### src/rtl/fetch_pkg.sv
// Shared types and constants for the instruction fetch controller.
// Holds the FSM state encoding, bus widths and the legal-length helper.
package fetch_pkg;

  localparam int ADDR_W  = 32;
  localparam int INSTR_W = 40;
  localparam int LEN_W   = 3;
  localparam int MAX_LEN = 5;

  typedef enum logic [2:0] {
    ST_IDLE,
    ST_FETCH,
    ST_VALID,
    ST_HALTED,
    ST_FAULT
  } state_t;

  // A length of zero or anything beyond the longest encoding is an illegal instruction.
  function automatic logic len_legal(input logic [LEN_W-1:0] len, input int max_len);
    return (len != '0) && (int'(len) <= max_len);
  endfunction

endpackage

### src/rtl/fetch_ctrl.sv
// Instruction fetch controller: walks a byte-addressed instruction stream,
// presents one captured 5-byte window at a time to decode, and handles redirect/halt/fault.
module fetch_ctrl
  import fetch_pkg::*;
#(
  parameter logic [ADDR_W-1:0] RESET_PC = 32'h0,
  parameter int                MAX_LEN  = fetch_pkg::MAX_LEN,
  parameter int                CNT_W    = 16
) (
  input  logic                clk,
  input  logic                reset,
  input  logic                start,
  input  logic [ADDR_W-1:0]   start_pc,
  output logic [ADDR_W-1:0]   imem_pc,
  input  logic [INSTR_W-1:0]  imem_instr,
  output logic                fe_valid,
  output logic [ADDR_W-1:0]   fe_pc,
  output logic [INSTR_W-1:0]  fe_instr,
  input  logic                de_ready,
  input  logic [LEN_W-1:0]    de_len,
  input  logic                redirect_valid,
  input  logic [ADDR_W-1:0]   redirect_pc,
  input  logic                halt_req,
  output logic                busy,
  output logic                fault,
  output logic [CNT_W-1:0]    fetch_count
);

  state_t             state, state_nx;
  logic [ADDR_W-1:0]  pc, pc_nx;
  logic               load_fe;
  logic               count_inc;
  logic               legal;

  assign legal = len_legal(de_len, MAX_LEN);

  always_ff @(posedge clk) begin
    if (reset) state <= ST_IDLE;
    else       state <= state_nx;
  end

  // Priority inside each state: redirect, then accept/fault, then halt, then start.
  always_comb begin
    state_nx  = state;
    pc_nx     = pc;
    load_fe   = 1'b0;
    count_inc = 1'b0;
    case (state)
      ST_IDLE, ST_HALTED: begin
        if (start) begin
          pc_nx    = start_pc;
          state_nx = ST_FETCH;
        end
      end
      ST_FETCH: begin
        if (redirect_valid) begin
          pc_nx    = redirect_pc;
          state_nx = ST_FETCH;
        end else if (halt_req) begin
          state_nx = ST_HALTED;
        end else begin
          load_fe  = 1'b1;
          state_nx = ST_VALID;
        end
      end
      ST_VALID: begin
        if (redirect_valid) begin
          pc_nx    = redirect_pc;
          state_nx = ST_FETCH;
        end else if (de_ready && !legal) begin
          state_nx = ST_FAULT;
        end else begin
          if (de_ready) begin
            pc_nx     = pc + ADDR_W'(de_len);
            count_inc = 1'b1;
            state_nx  = ST_FETCH;
          end
          if (halt_req) state_nx = ST_HALTED;
        end
      end
      ST_FAULT: state_nx = ST_FAULT;
      default:  state_nx = ST_IDLE;
    endcase
  end

  // The presented window is only written on entry to VALID, so it stays stable until accepted.
  always_ff @(posedge clk) begin
    if (reset) begin
      pc          <= RESET_PC;
      fe_pc       <= '0;
      fe_instr    <= '0;
      fetch_count <= '0;
    end else begin
      pc <= pc_nx;
      if (load_fe) begin
        fe_pc    <= pc;
        fe_instr <= imem_instr;
      end
      if (count_inc) fetch_count <= fetch_count + 1'b1;
    end
  end

  assign imem_pc  = pc;
  assign fe_valid = (state == ST_VALID);
  assign busy     = (state == ST_FETCH) || (state == ST_VALID);
  assign fault    = (state == ST_FAULT);

endmodule

### config.mk
export PLATFORM = asap7
export DESIGN_NAME = fetch_ctrl
export DESIGN_NICKNAME = d
export VERILOG_FILES = /design/src/rtl/fetch_pkg.sv /design/src/rtl/fetch_ctrl.sv
export SDC_FILE = /design/constraint.sdc
export NUM_CORES = 1
export LEC_CHECK = 0
export BUFFER_PORTS_ARGS = -buffer_cell BUFx2_ASAP7_75t_R
export CAP_MARGIN = 30
export CORE_AREA = 1.5 1.5 23 14.7
export CORNER = BC
export CTS_BUF_LIST = BUFx8_ASAP7_75t_R
export DETAILED_ROUTE_END_ITERATION = 8
export DIE_AREA = 0 0 24.5 16.2
export PLACE_DENSITY = 0.71
export SETUP_SLACK_MARGIN = 20.0
export SLEW_MARGIN = 20
export SYNTH_ARGS = -nofsm -noshare
export SYNTH_HDL_FRONTEND = slang
export SYNTH_SLANG_ARGS = --single-unit
### constraint.sdc
# times in ps, capacitances in fF
create_clock -name clk -period 300 [get_ports clk]
set_clock_uncertainty 20 [all_clocks]
set_input_delay 30 -clock clk [delete_from_list [all_inputs] [get_ports clk]]
set_output_delay 30 -clock clk [all_outputs]
set_load 5 [all_outputs]
After elaboration in Yosys (flattened, before gate mapping). Cells that the tools add are included. Widths: inputs -> output; s select.

Flip-flop bits (word level): 123. Logic and storage cells: 48. Output and inout bits: 123. Input port bits: 113.

Add/subtract/negate cells: 2. Reductions and logical operators: 10. Eq/ne operators: 9. $lt $le $gt $ge: 1. Multiplexer cells: 21.

Operators by type and width (count): $mux 32 (5); $pmux 32 s3 (1); $add 32x3->32 (1); $add 16x1->16 const B (1); $mux 3 (5); $pmux 3 s4 (1); $mux 1 (8); $eq 3x2->1 const B (2); $reduce_bool 3->1 (2); $ne 5x1->1 const B (1); $reduce_and 5->1 (1); $ne 2x2->1 const B (2); $eq 3x1->1 const B (1); $eq 3x3->1 const B (1); $le 3x3->1 const B (1); $logic_not 3->1 (1); $ne 3x1->1 const B (1); $ne 3x3->1 const B (1); $logic_and 1x1->1 (2); $mux 2 (1); $reduce_and 2->1 (1); $reduce_or 2->1 (1); $logic_not 1->1 (1); $logic_or 1x1->1 (1).

Logic depth before layout (Yosys ltp). Gate-level depths: netlist (run 1).

Word-level depth: 7. Gate-level depth with buffers: 10. Gate-level depth less buffers: 8.

Worst setup path before layout (run 1). OpenSTA, ideal clock, no wires.

Path type: register to register. From: reg pc[0], in the netlist imem_pc[0]. To: reg pc[26], in the netlist imem_pc[26]. Clock period less this slack: 267.8 ps. Setup slack: 32.2 ps. Arrival: 235.6 ps. Required time: 267.8 ps. Path buffers: 0. Library setup time: 12.2 ps. Stages on the path, launching flop included: 9. Cell sequence: DFFHQNx1 > INVx1 > AND2x2 > FAx1 > MAJx2 > OR5x1 > OR4x1 > XNOR2x2 > AOI211x1.

Cells in the longest elaborated chain, start to end: 5.

Ends and longest elaborated chain: start, declared (RTL line fetch_ctrl.sv:30) `logic [ADDR_W-1:0] pc, pc_nx;`; start signal, assigned (RTL line fetch_ctrl.sv:94) `pc <= pc_nx;`; $add 32x3->32 (RTL line fetch_ctrl.sv:74) `pc_nx = pc + ADDR_W'(de_len);`; $mux 32 (RTL line fetch_ctrl.sv:73) `if (de_ready) begin`; $mux 32 (RTL line fetch_ctrl.sv:70) `end else if (de_ready && !legal) begin`; $mux 32 (RTL line fetch_ctrl.sv:67) `if (redirect_valid) begin`; $pmux 32 s3 (RTL line fetch_ctrl.sv:48) `case (state)`.

No other way between the ends. The select of a mux whose other input is x is not followed. A chain may end at the register's enable or synchronous reset.

Final worst setup path (run 1).
From: reg state[0]. To: out fe_valid.

Cells in the longest elaborated chain, start to end: 1.

Ends and longest elaborated chain: start, declared (RTL line fetch_ctrl.sv:29) `state_t state, state_nx;`; start signal, assigned (RTL line fetch_ctrl.sv:39) `else state <= state_nx;`; $eq 3x2->1 (RTL line fetch_ctrl.sv:104) `assign fe_valid = (state == ST_VALID);`; end, declared (RTL line fetch_ctrl.sv:16) `output logic fe_valid,`.

No other way between the ends.

==> impl_metrics.py, run 1 <==
metrics = {
    "synth": {
        "seq_area_frac_synth_pct": 35.34,
        "syn_nets": 937,
        "synthTopCellsByCount": "INVx1, DFFHQNx1, AO21x1",
        "synth_xor_xnor_area_share_pct": 3.002,
        "synth.distinct_cells": 46,
        "synthAdderAreaFrac_pct": 0.3304,
        "async_reset_ff_share_pct": 0,
        "yosys.area_share.simple_pct": 15.30,
        "synth.cell_area_sq_um": 101.5,
        "synthCells": 823,
        "synth_flop_cell": "DFFHQNx1",
        "synth_top_area_share_pct": 35.34,
        "yosys_warnings": 1,
        "yosys.area.top_type": "DFFHQNx1",
        "synth.most_common_cell": "INVx1",
        "synth_comb_area_leader": "compound AO/OA/AOI/OAI gates",
        "synth_area_leaders": "DFFHQNx1, OA211x2, AO21x1, INVx1, BUFx2",
        "synth-compound-area-share_pct": 34.39,
        "synth_seq_cells": 123,
        "syn_area_per_cell_sq_um": 0.1233,
    },
    "pwr": {
        "p_per_area_nw_per_um2": 15130,
        "power.leakage_nw": 85.84,
        "ir_drop_uv": 8475,
    },
    "setup_path": {
        "cp-end-kind": "output port",
        "r2r_cells": 8,
        "required_ps": 250,
        "cp-start-kind": "flip-flop",
        "r2r_setup_slack_ps": 29,
        "cp_max_fo": 19,
        "worstReg2RegEnd": "imem_pc[24]",
        "critPathKind": "reg2out",
        "r2r_start": "state[2]",
        "crit_arrival_ps": 224,
    },
    "timing": {
        "fmax_mhz": 3643,
        "setup_violations": 0,
        "setup_tns_ps": 0,
        "max_slew_margin_pct": 66.36,
        "hold_viol_final": 0,
        "rsz0062_at_grt": "false",
        "whs_ps": 1.638,
        "worst_pin_slew_ps": 107.7,
        "layout_min_cycle_time_ps": 274.5,
        "period_share_pct": 91.50,
        "drv_slew": 0,
    },
    "drt": {
        "drtIter0Drc": 235,
        "vias_per_cell": 7.545,
        "m2_length_um": 1302,
        "dr_wl_m4_um": 492,
        "dr.pass1.iters": 4,
        "wl_um": 3280,
        "wl_m3_um": 1341,
        "postRouteAntennaNets": 0,
        "avgRoutedWirePerCell_um": 2.529,
        "route.detailed.drc": 0,
        "vias": 9786,
    },
    "worst_hold_path": {
        "min_path_type": "in2reg",
        "worstHoldEndpoint": "imem_pc[0]",
        "hold_start": "redirect_pc[0]",
        "worstHoldPathCells": 3,
    },
    "final_layout": {
        "drive_above_1_share_pct": 52.37,
        "final_util_pct": 48.46,
        "final_cells": 1297,
        "area_delta_synth_final_pct": 32.65,
        "antenna_cells": 0,
        "num-nets-final": 1302,
        "fillers": 1416,
    },
    "die": {
        "chipHeight_um": 16.20,
        "rows": 48,
        "start_util_pct": 36.53,
        "die_w_um": 24.50,
        "ioPinCount": 236,
        "die_area_sq_um": 396.9,
        "core_sq_um": 277.8,
    },
    "clocking": {
        "cts_buffer_depth": 2,
        "root_buffer": "BUFx8",
        "htree_num_levels": 4,
        "clk_latency_ps": 51,
        "clkSinkCount": 123,
        "cts_tree": "built",
        "numCtsBuffers": 17,
        "cts.clk_slew.worst_paths_ps": 13,
    },
    "grt": {
        "grt_use_total_pct": 9.605,
        "grt_max_degree": 53,
        "grt_pass1_wl_um": 4763,
        "grt.overflow.total": 0,
        "grt_pass1_vias": 8673,
    },
    "job": {
        "cap_violations": 0,
    },
    "outcome": {
        "status": "complete, no violations",
    },
    "placed_design": {
        "port_buffers": 235,
        "placedCellCount": 1114,
        "gp_congestion": 0.5800,
        "dp_hpwl_um": 2393,
    },
}
[where the power goes]
part / switching [W] / internal, W
Sequential: 0.0000467 / 0.000701
Clock: 0.000288 / 0.000298
Combinational: 0.000378 / 0.000325
[placed cells by master (no fill, tap or decap), types with 3 or more instances in the layout]
cell and instances:
OA211x2 90, OAI21x1 14, NOR2x1 11, OA21x2 28, AND3x1 26, INVx3 4, INVx5 4, BUFx3 33
AOI21x1 10, OR5x1 15, AO31x2 3, AO22x1 6, BUFx2 372, NAND2x2 3, OR2x2 6, AOI211x1 10
AO222x2 4, BUFx8 18, OA31x2 4, NAND2x1 14, AOI22x1 17, AO21x1 106, AO221x1 4, OR4x1 23
AND2x2 9, AO32x1 11, DFFHQNx1 121, XNOR2x2 18, AND4x1 6, BUFx6f 6, INVx2 5, OR3x1 36
INVx1 136
[cells by family after synthesis]
| group | count (synthesis) |
|---|---|
| buf+inv | 208 |
| xor+xnor | 19 |
| compound gates | 309 |
| fa+ha+maj | 2 |
| simple gates | 162 |
| flops | 123 |
[how the worst max path moves through the flow]
stage | startpoint | endpoint | slack (ps) | depth (start not counted)
finish | state[0] | fe_valid | 26 | 6
floorplan | imem_pc[0] | imem_pc[26] | 32 | 8
CTS | state[0] | busy | 12 | 6
detailed placement | state[2] | imem_pc[12] | 19 | 7
global route | state[2] | imem_pc[24] | 22 | 8
global placement | state[2] | imem_pc[12] | 22 | 7
[per-layer routing]
metal	up-vias	global-route usage (%)
M1	3671	-
M2	5167	23.44
M3	791	16.00
M4	153	5.196
M5	2	2.809
M6	2	0
M7	-	0
[layout make-up]
class	count	area, sq um	area share (%)
clock buffer	18	3.149	2.339
clock inverter	14	1.196	0.8880
inverter	139	6.153	4.570
multi-input combinational	493	54.21	40.26
sequential	123	35.90	26.66
tap	96	2.799	2.079
timing repair buffer	414	31.23	23.20
[registers in the layout (all words and copies together) (netlist names)]
| name | count |
|---|---|
| fe_pc | 32 |
| fe_instr | 40 |
| state | 3 |
| imem_pc | 32 |
| fetch_count | 16 |
[stage by stage]
step	cell area (sq um)	power, W	setup WS [ps]
finish	134.6	0.002037	25.51
global route	134.6	0.002094	22.21
CTS	133.2	0.002023	12.08
detailed placement	118.7	0.001391	19.15
global placement	118.7	0.001389	21.80
floorplan	101.5	0.001241	32.17
[what timing repair did]
item / CTS / global route
pin swaps: 1 / 1
gates cloned: 1 / 0
endpoints found under the hold margin: 68 / 1
hold buffers: 137 / 1
endpoints found under the setup margin: 3 / 12
resized for setup: 6 / 8
setup buffers: 0 / 12
[worst max-delay path, cell delays in order, from the launching register on]
cell and delay (ps):
DFFHQNx1 42, INVx2 8, BUFx4f 22, OR3x2 31
INVx1 10, BUFx5 23, BUFx3 24
(Power assumes the default switching activity.)
==> inputs of run 2 (changes only) <==
--- a/config.mk
+++ b/config.mk
@@ -5,13 +5,14 @@
 export SDC_FILE = /design/constraint.sdc
 export NUM_CORES = 1
 export LEC_CHECK = 0
+export ABC_CLOCK_PERIOD_IN_PS = 300
 export BUFFER_PORTS_ARGS = -buffer_cell BUFx2_ASAP7_75t_R
 export CAP_MARGIN = 30
 export CORE_AREA = 1.5 1.5 23 14.7
 export CORNER = BC
-export CTS_BUF_LIST = BUFx8_ASAP7_75t_R
 export DETAILED_ROUTE_END_ITERATION = 8
 export DIE_AREA = 0 0 24.5 16.2
+export MAX_ROUTING_LAYER = M5
 export PLACE_DENSITY = 0.71
 export SETUP_SLACK_MARGIN = 20.0
 export SLEW_MARGIN = 20
==> run 2 against run 1 <==
Net effect:
- worst hold slack got worse by 1.0 ps
- maximum frequency rose by 0.43%
- global-route usage rose by 3.4 points
- combinational power is 4.6% higher
- critical endpoint is now imem_pc[29]
- largest cell class unchanged
- largest power group is now clock
==> impl_metrics.py, run 2 (synthesis results as in run 1) <==
metrics = {
    "setup_path": {
        "max_stage_delay_ps": 55,
        "critPathBufInv": 3,
        "crit_arrival_ps": 305,
        "r2r_start": "state[1]",
        "crit_top_cell": "BUFx3",
        "crit_family": "simple AND/OR/NAND/NOR gates",
        "cp-start-kind": "flip-flop",
        "crit_slowest_cell": "DFFHQNx2",
        "critPathKind": "reg2reg",
        "cp-end-kind": "flip-flop",
        "r2r_setup_slack_ps": 27,
        "path_cells": "OR4x2 -> BUFx3 -> OR2x2 -> NAND2x2 -> BUFx3 -> AO21x1 -> AOI211x1 -> BUFx2",
        "required_ps": 332,
        "cp_max_fo": 18,
        "worstReg2RegEnd": "imem_pc[29]",
        "r2r_cells": 8,
    },
    "timing": {
        "hold_viol_final": 0,
        "layout_min_cycle_time_ps": 273.3,
        "rsz0062_at_grt": "false",
        "max_slew_margin_pct": 62.40,
        "fmax_mhz": 3659,
        "setup_violations": 0,
        "whs_ps": 0.6420,
        "drv_slew": 0,
        "setup_tns_ps": 0,
        "worst_pin_slew_ps": 120.3,
        "period_share_pct": 91.11,
    },
    "final_layout": {
        "largest_reg_flops": 40,
        "final_common_cell": "BUFx2",
        "top_register": "fe_instr",
        "drive_above_1_share_pct": 55.52,
        "num-nets-final": 1387,
        "area_delta_synth_final_pct": 42.94,
        "antenna_cells": 0,
        "final_cell_mix": "BUFx2, INVx1, DFFHQNx1",
    },
    "die": {
        "die_w_um": 24.50,
        "die_area_sq_um": 396.9,
        "ioPinCount": 236,
        "chipHeight_um": 16.20,
        "rows": 48,
        "start_util_pct": 36.53,
        "core_sq_um": 277.8,
    },
    "worst_hold_path": {
        "worstHoldPathCells": 6,
        "min_path_type": "in2reg",
        "worstHoldEndpoint": "imem_pc[17]",
        "hold_start": "redirect_pc[17]",
    },
    "clocking": {
        "clk_latency_ps": 61,
        "cts.clk_slew.worst_paths_ps": 10,
        "cts_tree": "built",
        "numCtsBuffers": 17,
        "cts_buffer_depth": 2,
        "clkSinkCount": 123,
        "root_buffer": "BUFx8",
        "htree_num_levels": 4,
    },
    "drt": {
        "wl_um": 3391,
        "route.detailed.drc": 0,
        "vias": 10160,
        "drtIter0Drc": 274,
        "avgRoutedWirePerCell_um": 2.454,
        "vias_per_cell": 7.349,
        "postRouteAntennaNets": 0,
        "dr.pass1.iters": 4,
    },
    "grt": {
        "grt_pass1_vias": 9321,
        "grt_max_degree": 53,
        "grt.overflow.total": 0,
        "grt_pass1_wl_um": 4995,
        "grt_use_total_pct": 13.02,
    },
    "pwr": {
        "switching_share_pct": 28.72,
        "p_switching_w": 0.0007541,
        "power_frac_clock_pct": 43.4,
        "combinationalPowerShare_pct": 28.0,
        "pwr-share-seq_pct": 28.6,
        "p_per_area_nw_per_um2": 18100,
        "power.leakage_nw": 95.04,
        "p_int_w": 0.001871,
        "ir_drop_uv": 8485,
    },
    "placed_design": {
        "port_buffers": 235,
        "gp_congestion": 0.6311,
        "dp_hpwl_um": 2402,
    },
    "outcome": {
        "status": "complete, no violations",
    },
    "job": {
        "cap_violations": 0,
    },
}
run 2: through the flow:
stage	util (%)	instance area [sq um]	total power, W	instances	worst slack (ps)
global placement	42.74	118.7	0.001387	1115	30.74
CTS	52.07	144.7	0.002625	1380	22.04
detailed placement	42.74	118.7	0.001389	1115	28.82
finish	52.21	145.1	0.002625	1382	26.68
floorplan	-	101.5	0.001241	823	32.17
global route	52.21	145.1	0.002686	1382	19.86
run 2: power groups by stage:
stage | clock network [W] | registers (W) | logic (W)
after floorplan | 0 | 0.000759 | 0.000482
after global placement | 0 | 0.000766 | 0.000621
after detailed placement | 0 | 0.000766 | 0.000623
after CTS | 0.00115 | 0.000750 | 0.000726
after global routing | 0.00117 | 0.000754 | 0.000763
final | 0.00114 | 0.000751 | 0.000735
run 2: worst register-to-register path, stage delays in order (launching register included):
cell      delay, ps
DFFHQNx2         55
OR4x2            38
BUFx3            23
OR2x2            36
NAND2x2          18
BUFx3            27
AO21x1           25
AOI211x1          8
BUFx2            16
run 2: worst max-delay path by stage:
stage,startpoint,to,cells after the start
floorplan,imem_pc[0],imem_pc[26],8
global placement,state[1],imem_pc[12],6
detailed placement,state[1],imem_pc[12],6
CTS,state[0],fe_valid,6
global route,state[1],imem_pc[29],8
finish,state[1],imem_pc[29],8
run 2: final cells by class:
type	instances	area, sq um
Multi-Input combinational cell	493	54.18
Timing Repair Buffer	499	37.32
Sequential cell	123	35.88
Fill cell	1434	132.8
Tap cell	96	2.799
Inverter	139	6.153
Clock inverter	3	0.2479
Clock buffer	29	8.486
run 2: timing repair:
action	in CTS	in global routing
setup endpoints to repair	2	14
hold buffers	231	1
cloned	0	1
resized for setup	8	5
pin swaps	1	1
hold endpoints to repair	74	1
setup buffers	2	0
run 2: metal layers:
| metal | GRT usage [%] | routed length [um] |
|---|---|---|
| M7 | - | 0 |
| M5 | 3.073 | 155 |
| M4 | 4.922 | 505 |
| M2 | 24.48 | 1332 |
| M6 | - | 0 |
| M3 | 16.97 | 1397 |
==> inputs of run 3 (changes only) <==
--- a/config.mk
+++ b/config.mk
@@ -13,7 +13,7 @@
 export DETAILED_ROUTE_END_ITERATION = 8
 export DIE_AREA = 0 0 24.5 16.2
 export MAX_ROUTING_LAYER = M5
-export PLACE_DENSITY = 0.71
+export PLACE_DENSITY = 0.6
 export SETUP_SLACK_MARGIN = 20.0
 export SLEW_MARGIN = 20
 export SYNTH_ARGS = -nofsm -noshare
==> run 3 against run 2 <==
Net effect:
- sequential cell count unchanged
- wire length fell by 0.15%
- sequential power is essentially flat
- register-to-register slack got worse by 6 ps
==> impl_metrics.py, run 3 (synthesis results as in run 1) <==
metrics = {
    "outcome": {
        "status": "complete, no violations",
    },
    "drt": {
        "dr.pass1.iters": 4,
        "vias": 10140,
        "drtIter0Drc": 273,
        "postRouteAntennaNets": 0,
        "route.detailed.drc": 0,
        "wl_um": 3386,
        "vias_per_cell": 7.277,
        "avgRoutedWirePerCell_um": 2.429,
    },
    "setup_path": {
        "cp_max_fo": 28,
        "cp-end-kind": "flip-flop",
        "required_ps": 328,
        "crit_path_start": "state[0]",
        "r2r_cells": 9,
        "r2r_start": "state[0]",
        "r2r_setup_slack_ps": 21,
        "crit_arrival_ps": 307,
        "crit_path_end": "imem_pc[6]",
        "critPathKind": "reg2reg",
        "worstReg2RegEnd": "imem_pc[6]",
        "cp-start-kind": "flip-flop",
    },
    "final_layout": {
        "ff_latch_area_sq_um": 35.91,
        "antenna_cells": 0,
        "drive_above_1_share_pct": 56.24,
        "fin_area_sq_um": 144.8,
        "multi_input_area_sq_um": 53.99,
        "top_register": "fe_instr",
        "final_util_pct": 52.10,
        "largest_reg_flops": 40,
        "final_common_cell": "BUFx2",
        "area_delta_synth_final_pct": 42.64,
        "final_cell_mix": "BUFx2, INVx1, DFFHQNx1",
        "fillers": 1475,
        "num-nets-final": 1399,
    },
    "placed_design": {
        "gp_congestion": 0.6306,
        "dpl-instance-area_sq_um": 119.2,
        "port_buffers": 235,
        "dp_hpwl_um": 2414,
        "pre_cts_ws_ps": 24.28,
    },
    "pwr": {
        "power_w": 0.002491,
        "combinationalPowerShare_pct": 29.5,
        "pwr-share-seq_pct": 30.1,
        "ir_drop_uv": 9282,
        "power_frac_clock_pct": 40.3,
        "power.leakage_nw": 94.49,
        "p_switching_w": 0.0007604,
        "switching_share_pct": 30.52,
        "p_int_w": 0.001731,
        "p_per_area_nw_per_um2": 17210,
    },
    "timing": {
        "fin_ws_ps": 20.70,
        "rsz0062_at_grt": "true",
        "period_share_pct": 93.10,
        "worst_pin_slew_ps": 85.07,
        "setup_tns_ps": 0,
        "max_slew_margin_pct": 73.41,
        "layout_min_cycle_time_ps": 279.3,
        "drv_slew": 0,
        "fmax_mhz": 3580,
        "setup_violations": 0,
        "hold_viol_final": 0,
    },
    "die": {
        "start_util_pct": 36.53,
        "rows": 48,
        "chipHeight_um": 16.20,
        "die_w_um": 24.50,
        "core_sq_um": 277.8,
        "die_area_sq_um": 396.9,
        "ioPinCount": 236,
    },
    "grt": {
        "top_usage_layer": "M2",
        "grt_pass1_wl_um": 5012,
        "grt_max_degree": 43,
        "grt_pass1_vias": 9225,
        "grt.m2_usage_pct": 25.27,
        "grt.m3_usage_pct": 16.65,
        "grtUsagem4_pct": 4.002,
        "grt.overflow.total": 0,
        "grt_use_total_pct": 13.02,
    },
    "clocking": {
        "root_buffer": "BUFx8",
        "clk_latency_ps": 60,
        "htree_num_levels": 4,
        "cts_tree": "built",
        "numCtsBuffers": 17,
        "clkSinkCount": 123,
        "cts_buffer_depth": 2,
        "cts.clk_slew.worst_paths_ps": 11,
    },
    "worst_hold_path": {
        "hold_start": "reset",
        "min_path_type": "in2reg",
    },
    "job": {
        "cap_violations": 0,
    },
}
==> run 3: cell count changes in the layout (fill, tap and decap cells not counted), sizes merged <==
cell,delta
AND2,-1
BUF,+10
INV,+3
==> run 3: through the flow <==
step                hold slack, ps  instances
floorplan                    17.37        823
CTS                         -9.056       1383
detailed placement           19.14       1120
global placement             19.62       1120
finish                       1.073       1394
global route                0.7285       1394
==> run 3: final cells by class <==
class                           instances  share of cell area, %
Clock inverter                          6                 0.3726
Clock buffer                           26                  4.875
Inverter                              139                  4.270
Multi-Input combinational cell        492                  37.29
Tap cell                               96                  1.934
Timing Repair Buffer                  512                  26.45
Sequential cell                       123                  24.81
==> run 3: repair_timing <==
item                                   4_1_cts  5_1_grt
setup buffers                                0        6
hold buffers                               231        5
endpoints found under the hold margin       76        5
setup endpoints to repair                    3       22
resized for setup                            7        6
pin swaps                                    0        2
==> run 3: worst max-delay path, stage by stage, from the launching register on <==
cell and delay, ps:
DFFHQNx2 52, INVx3 15, OR4x2 38, OR2x2 22, BUFx3 20, AND2x6 27, AND4x1 18, BUFx2 13
AOI211x1 9, BUFx2 16
==> run 3: layer usage <==
layer / share of wire [%] / wire (um) / vias up
M1: - / - / 3864
M2: 42 / 1430 / 5368
M3: 41 / 1377 / 754
M4: 12 / 397 / 158
M5: 5.3 / 180 / 0
M6: 0 / 0 / 0
M7: 0 / 0 / -
==> run 3: power groups by stage <==
| stage | sequential, W | clock [W] | combinational, W |
|---|---|---|---|
| final | 0.000751 | 0.00100 | 0.000735 |
| after global routing | 0.000753 | 0.00104 | 0.000764 |
| after CTS | 0.000750 | 0.00101 | 0.000728 |
| after detailed placement | 0.000765 | 0 | 0.000630 |
| after global placement | 0.000766 | 0 | 0.000629 |
| after floorplan | 0.000759 | 0 | 0.000482 |
==> run 3: worst min-delay path by stage <==
stage / to / slack (ps) / cells after the start
2_1_floorplan: fetch_count[5] / 17 / 1
3_3_place_gp: fetch_count[5] / 20 / 1
3_5_place_dp: fetch_count[5] / 19 / 1
4_1_cts: imem_pc[17] / -9 / 5
5_1_grt: imem_pc[21] / 0.7 / 5
6_report: imem_pc[16] / 1 / 4
